<file path="src/rtl/noc_packetizer.sv">
// Message-to-flit packetizer: one accepted message becomes a HEADER flit, zero or
// more DATA flits and one TAIL flit on a registered valid/ready flit stream.
module noc_packetizer #(
  parameter int FLIT_DATA_WIDTH   = 32,
  parameter int MESH_ADDR_X       = 2,
  parameter int MESH_ADDR_Y       = 2,
  parameter int MAX_FLITS         = 8,
  parameter int TAIL_LENGTH_WIDTH = $clog2(FLIT_DATA_WIDTH + 1),
  parameter int LEN_WIDTH         = $clog2(MAX_FLITS * FLIT_DATA_WIDTH + 1)
) (
  input  logic                               clk,
  input  logic                               rst,
  input  logic                               in_valid,
  output logic                               in_ready,
  input  logic [MESH_ADDR_X-1:0]             in_dst_x,
  input  logic [MESH_ADDR_Y-1:0]             in_dst_y,
  input  logic [LEN_WIDTH-1:0]               in_len,
  input  logic [MAX_FLITS*FLIT_DATA_WIDTH-1:0] in_data,
  output logic                               out_valid,
  input  logic                               out_ready,
  output logic [FLIT_DATA_WIDTH+1:0]         out_flit,
  output logic                               len_err
);

  localparam int W       = FLIT_DATA_WIDTH;
  localparam int TLW     = TAIL_LENGTH_WIDTH;
  localparam int MAX_LEN = MAX_FLITS * W;
  localparam int CW      = $clog2(MAX_FLITS + 1);

  localparam logic [1:0] HEADER = 2'd0;
  localparam logic [1:0] DATA   = 2'd1;
  localparam logic [1:0] TAIL   = 2'd2;

  localparam logic [1:0] IDLE = 2'd0;
  localparam logic [1:0] HDR  = 2'd1;
  localparam logic [1:0] BODY = 2'd2;

  if (MESH_ADDR_X + MESH_ADDR_Y + TAIL_LENGTH_WIDTH > FLIT_DATA_WIDTH) begin : g_bad_header
    $error("noc_packetizer: header fields do not fit in FLIT_DATA_WIDTH");
  end
  if (MAX_FLITS < 1) begin : g_bad_max_flits
    $error("noc_packetizer: MAX_FLITS must be at least 1");
  end

  logic [1:0]         state;
  logic [CW-1:0]      k_q;
  logic [CW-1:0]      n_q;
  logic [TLW-1:0]     tl_q;
  logic [MAX_LEN-1:0] data_q;

  logic [LEN_WIDTH-1:0] len_c;
  int                   n_int;
  logic [CW-1:0]        n_c;
  logic [TLW-1:0]       tl_c;
  logic [W+1:0]         hdr_c;
  logic                 too_long;

  // Handshakes: a transfer happens on a rising edge where valid and ready are both
  // high; a flit offered with out_valid stays unchanged until that edge.
  assign in_ready = (state == IDLE);
  assign too_long = (32'(in_len) > MAX_LEN);

  always_comb begin
    len_c = in_len;
    if (too_long) len_c = LEN_WIDTH'(MAX_LEN);
    n_int = (32'(len_c) + W - 1) / W;
    if (len_c == '0) n_int = 1;
    n_c   = CW'(n_int);
    tl_c  = TLW'(32'(len_c) - (n_int - 1) * W);
    hdr_c = {HEADER, W'({in_dst_x, in_dst_y, tl_c})};
  end

  // Payload of body flit j; the last flit has bits at and above tl cleared.
  function automatic logic [W+1:0] body_flit(input logic [CW-1:0] j);
    logic [W-1:0] p;
    logic         last;
    last = (j == n_q - CW'(1));
    p    = W'(data_q >> (32'(j) * W));
    for (int i = 0; i < W; i++) begin
      if (last && (i >= int'(tl_q))) p[i] = 1'b0;
    end
    return {(last ? TAIL : DATA), p};
  endfunction

  always_ff @(posedge clk or posedge rst) begin
    if (rst) begin
      state     <= IDLE;
      k_q       <= '0;
      n_q       <= '0;
      tl_q      <= '0;
      data_q    <= '0;
      out_valid <= 1'b0;
      out_flit  <= '0;
      len_err   <= 1'b0;
    end else begin
      len_err <= 1'b0;
      case (state)
        IDLE: begin
          if (in_valid) begin
            state     <= HDR;
            data_q    <= in_data;
            n_q       <= n_c;
            tl_q      <= tl_c;
            k_q       <= '0;
            out_valid <= 1'b1;
            out_flit  <= hdr_c;
            len_err   <= too_long;
          end
        end
        HDR: begin
          if (out_ready) begin
            state    <= BODY;
            k_q      <= '0;
            out_flit <= body_flit('0);
          end
        end
        BODY: begin
          if (out_ready) begin
            if (k_q == n_q - CW'(1)) begin
              state     <= IDLE;
              k_q       <= '0;
              out_valid <= 1'b0;
            end else begin
              k_q      <= k_q + CW'(1);
              out_flit <= body_flit(k_q + CW'(1));
            end
          end
        end
        default: state <= IDLE;
      endcase
    end
  end

endmodule

</file>
<file path="config.mk">
export PLATFORM = ihp-sg13g2
export DESIGN_NAME = noc_packetizer
export DESIGN_NICKNAME = d
export VERILOG_FILES = /design/src/rtl/noc_packetizer.sv
export SDC_FILE = /design/constraint.sdc
export NUM_CORES = 1
export LEC_CHECK = 0
export ABC_AREA = 0
export BUFFER_PORTS_ARGS = -buffer_cell sg13g2_buf_1
export CAP_MARGIN = 20
export CORE_ASPECT_RATIO = 0.8
export CORE_MARGIN = 25
export CORE_UTILIZATION = 29
export CTS_BUF_LIST = sg13g2_buf_16
export DETAILED_ROUTE_END_ITERATION = 7
export GPL_TIMING_DRIVEN = 0
export PLACE_DENSITY = 0.54
export SYNTH_ARGS = -nofsm -noshare
export SYNTH_HDL_FRONTEND = slang
export SYNTH_SLANG_ARGS = --single-unit
</file>
<file path="constraint.sdc">
create_clock -name clk -period 6.4 [get_ports clk]
set_input_delay 0 -clock clk [delete_from_list [all_inputs] [get_ports clk]]
set_output_delay 0 -clock clk [all_outputs]
set_load 0.02 [all_outputs]
</file>
After elaboration in Yosys (flattened, before gate mapping):

Cells that the tools add are included.

* multiply operators: 0
* divide/modulo/power cells: 0
* shift operators: 1
* $lt $le $gt $ge: 33
* reduce and logical (&&, ||, !) cells: 74
* add/subtract/negate cells: 6
* muxes and demuxes: 89
* bitwise logic cells: 0
* eq/ne operators: 9

Operators with widths (count)
* >> shifter 256 x 9 -> 32 bit: 1
* two-way mux 34 bit: 4
* case mux 34 bit (3 select lines): 1
* greater-or-equal comparator 5 x 6 -> 1 bit (first input constant): 16
* two-way mux 1 bit: 69
* logical AND 1 bit: 64
* greater-or-equal comparator 4 x 6 -> 1 bit (first input constant): 8
* greater-or-equal comparator 3 x 6 -> 1 bit (first input constant): 4
* two-way mux 4 bit: 5
* greater-or-equal comparator 1 x 6 -> 1 bit (first input constant): 2
* greater-or-equal comparator 2 x 6 -> 1 bit (first input constant): 2
* two-way mux 2 bit: 6
* case mux 4 bit (3 select lines): 1
* AND reduction 4 bit: 3
* inequality test 2 bit (second input constant): 5
* adder 9 x 6 -> 9 bit (second input constant): 1
* > comparator 9 bit (second input constant): 1
* zero test 9 bit: 1
* two-way mux 9 bit: 1
* subtractor 9 x 1 -> 9 bit (second input constant): 1
* equality test 4 bit: 2
* case mux 2 bit (3 select lines): 1
* subtractor 6 bit: 1
* AND reduction 5 bit: 1
* 11 further kinds: 11

* register bits: 308
* memories: 0
* bits in read-only memories: 0
* logic and storage cells: 220
* memory bits (writable): 0
* bits in latches: 0

Longest topological paths before layout:

Gate-level depths: netlist of the first run.

* word-level depth: 9
* depth in mapped cells: 10
* depth with buffers taken out: 6

Least setup slack after synthesis of the first run:

No wires, ideal clock.

* path type: register -> register
* from: register k_q[2]
* to: register out_flit[1]
* path slack: 5.069 ns
* path buffers: 4
* library setup time: 0.128 ns
* data arrival time: 1.203 ns
* stages on the path, launching flop included: 11
* clock period less this slack: 1.331 ns
* cell sequence: dfrbpq_1 -> buf_4 -> xnor2_1 -> mux2_1 -> o21ai_1 -> buf_2 -> a21o_1 -> buf_2 -> buf_4 -> a221oi_1 -> a22oi_1

* cells in the longest elaborated chain, start to end: 7
* elaborated cells on any way between the ends: 11

Ends and longest elaborated chain
* start: declaration: line 46 `logic [CW-1:0] k_q;`
* start signal: assignment: line 124 `k_q <= k_q + CW'(1);`
* parallel branches: the longest is 7 deep, another holds adder 4 x 1 -> 4 bit
* end signal: assignment: line 106 `out_flit <= hdr_c;`
* end signal: assignment: line 114 `out_flit <= body_flit('0);`
* end signal: assignment: line 125 `out_flit <= body_flit(k_q + CW'(1));`
* end: declaration: line 21 `output logic [FLIT_DATA_WIDTH+1:0] out_flit,`

Several ways; the timed one is not identified. The select of a mux whose other input is x is not followed.
A chain may end at the register's enable or synchronous reset.

Final worst setup path of the first run:

* from: register k_q[1]
* to: register out_flit[17]

Same word-level chain as after synthesis.

==> results of run 1 <==
logic make-up (layout without fill, tap and decap cells):
group                     Yosys count  in the layout  synth area share (%)
AOI/OAI and AO/OA                 198            198                  7.28
xor gates and xnor gates            8              8                 0.429
buffers and inverters             141            903                  4.03
DFF                               308            308                  55.8
muxes                             322            322                  24.2
and+or+nand+nor                   257            257                  8.29
per-layer routing:
| layer | up-vias | wire length [µm] |
|---|---|---|
| Metal1 | 6246 | - |
| Metal2 | 6257 | 54300 |
| Metal3 | 409 | 45800 |
| Metal4 | 22 | 3420 |
| Metal5 | - | 335 |
path summary, 6_finish.rpt:
path	startpoint	end	depth (start not counted)
setup reg to reg	k_q[1]	out_flit[17]	10
setup / recovery	k_q[1]	out_flit[17]	10
min in group asynchronous	rst	data_q[52]	4
hold / removal	in_dst_x[1]	out_flit[9]	4
max in group asynchronous	rst	data_q[246]	7
hold reg to reg	out_flit[33]	out_flit[33]	2
through the flow:
stage | worst slack [ns] | hold slack, ns | total power (µW) | std cells
2_1_floorplan | 0.999 | 0.0956 | 6010 | 1234
3_3_place_gp | -1.44 | 0.163 | 7100 | 1542
3_5_place_dp | 3.70 | 0.172 | 7190 | 1675
4_1_cts | 3.68 | 0.0420 | 9030 | 1996
5_1_grt | 3.51 | 0.0593 | 9420 | 1996
6_report | 3.69 | 0.0703 | 9040 | 1996
state kept, by name, indices dropped and copies added (netlist names):
register,cells
data_q,256
k_q,4
len_err,1
n_q,4
out_flit,34
out_valid,1
state,2
tl_q,6
critical path: cells and delay by family (launching register included):
kind            cells  cell delay [ns]
compound gates      2             0.39
buf+inv             6             1.71
flops               1             0.17
mux                 1             0.22
simple gates        1             0.07
cells in the final DEF, fill, tap and decap left out, types with 35 or more instances in the layout:
master | synthesis | layout
buf_16 | 0 | 49
nand2_1 | 60 | 60
a22oi_1 | 61 | 61
mux4_1 | 35 | 35
o21ai_1 | 57 | 57
dlygate4sd3_1 | 0 | 271
inv_1 | 42 | 42
nand3_1 | 58 | 58
and2_1 | 49 | 49
a21oi_1 | 67 | 67
mux2_1 | 287 | 287
dfrbpq_1 | 308 | 308
buf_1 | 65 | 506
area by class of cell:
type                            count  area (µm²)
Buffer                             99         860
Timing Repair Buffer              712        7630
Sequential cell                   308       15100
Inverter                           42         229
Multi-Input combinational cell    785       10900
Clock buffer                       49        2220
Fill cell                        5462       54600
Clock inverter                      1        10.9
where the power goes:
part	internal, µW	switching (µW)	total [µW]
Sequential	3920	393	4320
Combinational	1390	1590	2980
Clock	1120	623	1740
timing repair:
item / CTS / global route
endpoints found under the hold margin: 272 / 0
hold buffers: 271 / 0
setup endpoints to repair: 0 / 0
==> flow_metrics.env, run 1 <==
export IMPL_status="finished clean"
export IMPL_period_share_pct=42.4
export IMPL_critPathSlowestCell="buf_1"
export IMPL_end_kind="flop"
export IMPL_route_detailed_drc=0
export IMPL_cp_start_kind="flop"
export IMPL_max_stage_delay_ns=0.47
export IMPL_crit_arrival_ns=2.86
export IMPL_ys_ff_latch=308
export IMPL_metal4_usage_pct=0.362
export IMPL_maxSlewHeadroom_pct=69.7
export IMPL_fanout_violations=0
export IMPL_grt_pass1_wl_um=139000
export IMPL_drt_iter0_drc=935
export IMPL_cap_violations=0
export IMPL_ios=310
export IMPL_fmax_mhz=369
export IMPL_cts_root_buffer="buf_16"
export IMPL_min_period_ns=2.71
export IMPL_ant_nets=0
export IMPL_crit_chain="buf_2 -> buf_1 -> buf_2 -> buf_1 -> buf_1 -> buf_1 -> o21ai_1 -> mux2_1 -> nand3_1 -> a22oi_1"
export IMPL_cts_setup_buffers=0
export IMPL_worst_r2r_setup_slack_ns=3.69
export IMPL_cts_tree="done"
export IMPL_crit_required_ns=6.55
export IMPL_setup_viol=0
export IMPL_utilization_pct=40.3
export IMPL_yosys_top_cells_count="dfrbpq_1, mux2_1, a21oi_1"
export IMPL_area_growth_pct=36.5
export IMPL_clk_pin_slew_ns=0.03
export IMPL_syn_nets=1507
export IMPL_tightest_slew_ns=0.759
export IMPL_ys_types=33
export IMPL_grt_pass1_vias=13926
export IMPL_grt_busiest_layer="Metal2"
export IMPL_grt_use_total_pct=10.5
export IMPL_vias_per_cell=6.48
export IMPL_wl_um=104000
export IMPL_ys_warn_count=1
export IMPL_drive_gt1_share_pct=4.61
export IMPL_antenna_found_initial=0
export IMPL_p_leak_uw=3.71
export IMPL_vias=12934
export IMPL_fin_area_um2=36900
export IMPL_synth_top_cell_area_share_pct=55.8
export IMPL_p_per_area_nw_per_um2=245
export IMPL_taps=0
export IMPL_initial_core_util_pct=29.6
export IMPL_hold_path_class="input pin to flop"
export IMPL_grtUsagemetal2_pct=25.9
export IMPL_die_y_um=323
export IMPL_synth_most_common_cell="dfrbpq_1"
export IMPL_grt_ovfl_total=0
export IMPL_rsz0062_at_grt="false"
export IMPL_synth_area_leaders="dfrbpq_1, mux2_1, mux4_1"
export IMPL_grt_use_metal3_pct=16.8
export IMPL_hold_viol=0
export IMPL_crit_top_cell="buf_1"
export IMPL_avgSynthCellArea_um2=21.9
export IMPL_tns_ns=0
export IMPL_die_area_um2=126000
export IMPL_fin_nets=2269
export IMPL_syn_cell_area_um2=27000
export IMPL_critPathKind="flop to flop"
export IMPL_clkLatencyLatePin_ns=0.28
export IMPL_synth_area_leader_cell="dfrbpq_1"
export IMPL_routedWlPerCell_um=52.1
export IMPL_ctsHtreeMaxLevel=3
export IMPL_finalMaxSlewViolations=0
export IMPL_gp_congestion=0.539
export IMPL_dpl_cell_area_um2=30200
export IMPL_synthFlopType="dfrbpq_1"
export IMPL_clkSinkCount=308
export IMPL_grt_max_degree=9
export IMPL_cts_made_buffers=48
export IMPL_fin_skew_ns=0.0109
export IMPL_io_buffers=308
export IMPL_path_max_fanout=8
export IMPL_ys_seq_area_share_pct=55.8
export IMPL_cts_max_path_buffers=3
export IMPL_peakVddDrop_v=0.00649
export IMPL_die_w_um=391
export IMPL_coreArea_um2=91500
export IMPL_rows=71
export IMPL_diodes=0
export IMPL_dr_pass1_iters=5
export IMPL_cts_resized=0
export IMPL_synth_cells=1234
export IMPL_hpwl_um=83000
Power figures use the tool's default switching activity.
==> run 2, diff against run 1 <==
==> constraint.sdc (replaced) <==
create_clock -name clk -period 2.53 [get_ports clk]
set_input_delay 0 -clock clk [delete_from_list [all_inputs] [get_ports clk]]
set_output_delay 0 -clock clk [all_outputs]
set_load 0.02 [all_outputs]
==> flow_metrics.env, run 2 (synthesized netlist as in run 1, its figures left out) <==
export IMPL_peakVddDrop_v=0.0106
export IMPL_regArea_um2=15100
export IMPL_ios=310
export IMPL_drt_iter0_drc=922
export IMPL_p_leak_uw=3.71
export IMPL_finalMaxSlewViolations=0
export IMPL_taps=0
export IMPL_path_max_fanout=8
export IMPL_whs_path_depth=3
export IMPL_dr_pass1_iters=4
export IMPL_clkSinkCount=308
export IMPL_clkLatencyLatePin_ns=0.28
export IMPL_rows=71
export IMPL_cap_violations=0
export IMPL_grt_pass1_vias=13863
export IMPL_cts_tree="done"
export IMPL_period_share_pct=92.1
export IMPL_drt_metal2_wl_um=54200
export IMPL_grt_max_degree=9
export IMPL_cts_root_buffer="buf_16"
export IMPL_route_detailed_drc=0
export IMPL_post_place_ws_ns=-0.0327
export IMPL_vias=13007
export IMPL_ctsHtreeMaxLevel=3
export IMPL_critPathKind="flop to flop"
export IMPL_clk_pin_slew_ns=0.03
export IMPL_setup_ws_ns=0.199
export IMPL_fmax_mhz=429
export IMPL_status="finished clean"
export IMPL_fanout_violations=0
export IMPL_min_period_ns=2.33
export IMPL_area_growth_pct=36.5
export IMPL_grt_pass1_wl_um=137000
export IMPL_reg2regPathDepth=11
export IMPL_timing_rr_start="k_q[0]"
export IMPL_rsz0062_at_grt="false"
export IMPL_ant_nets=0
export IMPL_hold_viol=0
export IMPL_die_w_um=391
export IMPL_vias_per_cell=6.52
export IMPL_largest_reg_flops=256
export IMPL_layout_commonest_cell="buf_1"
export IMPL_diodes=0
export IMPL_reg_largest_list="data_q: 256 flops, out_flit: 34 flops, tl_q: 6 flops"
export IMPL_r2r_end="out_flit[20]"
export IMPL_hp_start="in_dst_y[1]"
export IMPL_grt_use_total_pct=10.3
export IMPL_die_y_um=323
export IMPL_cts_max_path_buffers=3
export IMPL_initial_core_util_pct=29.6
export IMPL_antenna_found_initial=0
export IMPL_end_kind="flop"
export IMPL_crit_required_ns=2.67
export IMPL_route_metal4_wl_um=3170
export IMPL_holdPathEnd="out_flit[7]"
export IMPL_hold_path_class="input pin to flop"
export IMPL_p_per_area_nw_per_um2=619
export IMPL_largest_register="data_q"
export IMPL_gp_congestion=0.522
export IMPL_fin_nets=2269
export IMPL_drive_gt1_share_pct=4.96
export IMPL_layout_cells_non_filler=1996
export IMPL_tns_ns=0
export IMPL_grt_ovfl_total=0
export IMPL_dr_wl_metal3_um=45300
export IMPL_cp_start_kind="flop"
export IMPL_power_uw=22800
export IMPL_hpwl_um=82400
export IMPL_tightest_slew_ns=0.609
export IMPL_final_cell_mix="buf_1, dfrbpq_1, mux2_1"
export IMPL_worst_r2r_setup_slack_ns=0.20
export IMPL_fin_skew_ns=0.0118
export IMPL_setup_viol=0
export IMPL_fillCellCount=5433
export IMPL_maxSlewHeadroom_pct=75.7
export IMPL_io_buffers=308
export IMPL_coreArea_um2=91500
export IMPL_crit_arrival_ns=2.47
export IMPL_wl_um=103000
export IMPL_cts_made_buffers=48
export IMPL_dpl_cell_count=1676
export IMPL_die_area_um2=126000
export IMPL_routedWlPerCell_um=51.5
export IMPL_multi_input_area_um2=10900
==> run 2: cell types whose count changed in the layout (fill, tap and decap cells not counted) <==
cell           previous run  this run
inv_1                    42        41
buf_1                   506       501
buf_2                    26        32
dlygate4sd3_1           271       270
inv_4                     1         2
==> run 2: through the flow <==
stage	hold WS (ns)	instance area [µm²]	util, %
2_1_floorplan	0.0956	27100	-
3_3_place_gp	0.166	29300	32.0
3_5_place_dp	0.165	30300	33.1
4_1_cts	0.00882	36900	40.3
5_1_grt	0.0273	36900	40.4
6_report	0.0579	36900	40.4
==> run 2: critical path, cell delays in order, from the launching register on <==
cell and delay [ns]:
dfrbpq_1 0.17, buf_2 0.11, buf_1 0.26, nor2b_1 0.16, buf_1 0.24, buf_1 0.21, buf_1 0.33, a22oi_1 0.12
o21ai_1 0.18, mux2_1 0.20, nand3_1 0.10, a22oi_1 0.11
==> run 2: worst max-delay path by stage <==
stage / end / cells past startpoint / from
3_5_place_dp: data_q[242] / 10 / state[1]
2_1_floorplan: data_q[0] / 1 / rst
5_1_grt: out_flit[20] / 11 / k_q[0]
4_1_cts: data_q[65] / 10 / state[1]
6_report: out_flit[20] / 11 / k_q[0]
3_3_place_gp: data_q[193] / 2 / rst
==> run 2: repair_timing <==
item / 4_1_cts / 5_1_grt
hold buffers: 270 / 0
resized for setup: 1 / 5
setup endpoints to repair: 6 / 35
endpoints found under the hold margin: 271 / 0
setup buffers: 0 / 0
==> run 2: power breakdown <==
part           switching [µW]  internal (µW)
clock                    1560           2820
sequential               1010           9920
combinational            4010           3500
total                    6580          16300
==> run 2: final cells by class <==
cell class / count / share of cell area (%)
clock buffers: 49 / 6.02
repair buffers: 712 / 20.7
inverters: 42 / 0.634
multi-input cells: 785 / 29.4
flip-flops and latches: 308 / 40.9
plain buffers: 99 / 2.33
clock inverters: 1 / 0.0295
==> run 2: per-layer routing <==
| layer | share of wire (%) | vias up | track usage [%] |
|---|---|---|---|
| Metal4 | 3.1 | 6 | 0.201 |
| Metal2 | 53 | 6358 | 25.7 |
| Metal3 | 44 | 410 | 16.4 |
| Metal1 | - | 6233 | - |
| Metal5 | 0.064 | - | 0 |
==> run 3, diff against run 2 <==
--- a/config.mk
+++ b/config.mk
@@ -6,15 +6,15 @@
 export NUM_CORES = 1
 export LEC_CHECK = 0
 export ABC_AREA = 0
-export BUFFER_PORTS_ARGS = -buffer_cell sg13g2_buf_1
+export BUFFER_PORTS_ARGS = -buffer_cell sg13g2_buf_2
 export CAP_MARGIN = 20
-export CORE_ASPECT_RATIO = 0.8
 export CORE_MARGIN = 25
 export CORE_UTILIZATION = 29
 export CTS_BUF_LIST = sg13g2_buf_16
 export DETAILED_ROUTE_END_ITERATION = 7
 export GPL_TIMING_DRIVEN = 0
 export PLACE_DENSITY = 0.54
+export SLEW_MARGIN = 20
 export SYNTH_ARGS = -nofsm -noshare
 export SYNTH_HDL_FRONTEND = slang
 export SYNTH_SLANG_ARGS = --single-unit
==> flow_metrics.env, run 3 (synthesized netlist as in run 1, its figures left out) <==
export IMPL_routedWlPerCell_um=51.4
export IMPL_drive_gt1_share_pct=20.2
export IMPL_die_y_um=355
export IMPL_fin_hold_ws_ns=0.0940
export IMPL_post_place_ws_ns=0.0329
export IMPL_die_area_um2=126000
export IMPL_area_growth_pct=38.6
export IMPL_hold_path_class="input pin to flop"
export IMPL_reg_largest_list="data_q: 256 flops, out_flit: 34 flops, tl_q: 6 flops"
export IMPL_fmax_mhz=410
export IMPL_reg2regPathDepth=10
export IMPL_cts_root_buffer="buf_16"
export IMPL_ant_nets=0
export IMPL_cts_tree="done"
export IMPL_fin_nets=2270
export IMPL_clkLatencyLatePin_ns=0.28
export IMPL_coreArea_um2=92200
export IMPL_timing_rr_start="state[1]"
export IMPL_r2r_end="data_q[177]"
export IMPL_largest_reg_flops=256
export IMPL_finalMaxSlewViolations=0
export IMPL_grt_pass1_wl_um=138000
export IMPL_drt_iter0_drc=680
export IMPL_setup_worst_path_start="state[1]"
export IMPL_clkSinkCount=308
export IMPL_dr_pass1_iters=5
export IMPL_fanout_violations=0
export IMPL_cts_setup_buffers=0
export IMPL_layout_commonest_cell="buf_2"
export IMPL_crit_chain="buf_2 -> nor2_1 -> and2_1 -> buf_1 -> buf_1 -> buf_2 -> buf_1 -> buf_2 -> buf_1 -> mux2_1"
export IMPL_vias=12892
export IMPL_die_w_um=355
export IMPL_diodes=0
export IMPL_rsz0062_at_grt="false"
export IMPL_crit_required_ns=2.68
export IMPL_grt_pass1_vias=14264
export IMPL_tns_ns=0
export IMPL_io_buffers=308
export IMPL_worstSetupEndpoint="data_q[177]"
export IMPL_grt_use_total_pct=10.4
export IMPL_drt_metal2_wl_um=42600
export IMPL_wl_um=103000
export IMPL_gp_congestion=0.580
export IMPL_critPathSlowestCell="buf_1"
export IMPL_status="finished clean"
export IMPL_maxSlewHeadroom_pct=77.3
export IMPL_period_share_pct=96.4
export IMPL_end_kind="flop"
export IMPL_max_stage_delay_ns=0.40
export IMPL_tightest_slew_ns=0.570
export IMPL_ctsHtreeMaxLevel=3
export IMPL_vias_per_cell=6.46
export IMPL_crit_arrival_ns=2.59
export IMPL_setup_viol=0
export IMPL_cp_top_family="buffers and inverters"
export IMPL_rows=80
export IMPL_route_metal4_wl_um=2540
export IMPL_setup_ws_ns=0.0900
export IMPL_dr_wl_metal3_um=57400
export IMPL_initial_core_util_pct=29.3
export IMPL_crit_buf_inv=7
export IMPL_peakVddDrop_v=0.0183
export IMPL_grt_ovfl_total=0
export IMPL_fin_skew_ns=0.0125
export IMPL_hold_viol=0
export IMPL_final_cell_mix="buf_2, dfrbpq_1, mux2_1"
export IMPL_taps=0
export IMPL_critPathKind="flop to flop"
export IMPL_cap_violations=0
export IMPL_cts_max_path_buffers=3
export IMPL_cp_start_kind="flop"
export IMPL_min_period_ns=2.44
export IMPL_route_detailed_drc=0
export IMPL_largest_register="data_q"
export IMPL_p_per_area_nw_per_um2=609
export IMPL_antenna_found_initial=0
export IMPL_ios=310
export IMPL_grt_max_degree=9
export IMPL_crit_top_cell="buf_1"
export IMPL_p_leak_uw=3.75
export IMPL_clk_pin_slew_ns=0.02
export IMPL_path_max_fanout=8
export IMPL_path_depth=10
export IMPL_cts_made_buffers=48
export IMPL_worst_r2r_setup_slack_ns=0.09
export IMPL_hpwl_um=81600
[run 3: area by class of cell]
class                           count  area, µm²
Timing Repair Buffer              713       8200
Buffer                             99        860
Sequential cell                   308      15100
Multi-Input combinational cell    785      10900
Fill cell                        5433      54700
Clock inverter                      1       10.9
Inverter                           42        234
Clock buffer                       49       2220
[run 3: power by group]
group / internal (µW) / total, µW / switching [µW]
combinational: 3600 / 7510 / 3900
clock: 2820 / 4380 / 1550
sequential: 9920 / 10900 / 1020
[run 3: worst register-to-register path, delay by kind of cell (launching register included)]
kind	cells	stage delay [ns]
multiplexers	1	0.26
buffers and inverters	7	1.51
AND/OR/NAND/NOR	2	0.39
flip-flops	1	0.16
[run 3: worst min-delay path by stage]
stage,startpoint,endpoint,slack (ns),cells after the start
2_1_floorplan,in_data[8],data_q[8],0.1,2
3_3_place_gp,in_data[231],data_q[231],0.19,2
3_5_place_dp,in_data[230],data_q[230],0.19,2
4_1_cts,in_dst_x[1],out_flit[9],0.04,4
5_1_grt,in_dst_x[1],out_flit[9],0.08,4
6_report,in_dst_x[1],out_flit[9],0.09,4
[run 3: what timing repair did]
action | 4_1_cts | 5_1_grt
hold buffers | 271 | 0
endpoints found under the hold margin | 276 | 0
resized for setup | 1 | 2
setup endpoints to repair | 3 | 10
[run 3: metrics by stage]
stage	cells	cell area, µm²	power [µW]	utilization (%)
2_1_floorplan	1234	27100	15100	-
3_3_place_gp	1542	29800	17800	32.4
3_5_place_dp	1676	30800	18100	33.4
4_1_cts	1997	37500	22800	40.7
5_1_grt	1997	37500	23700	40.7
6_report	1997	37500	22800	40.7
[run 3: per-layer routing]
layer   vias to the layer above  GRT usage (%)  share of wire, %
Metal2                     6289           20.0                41
Metal3                      334           20.9                56
Metal5                        -         0.0403              0.19
Metal4                       16          0.386               2.5
Metal1                     6253              -                 -
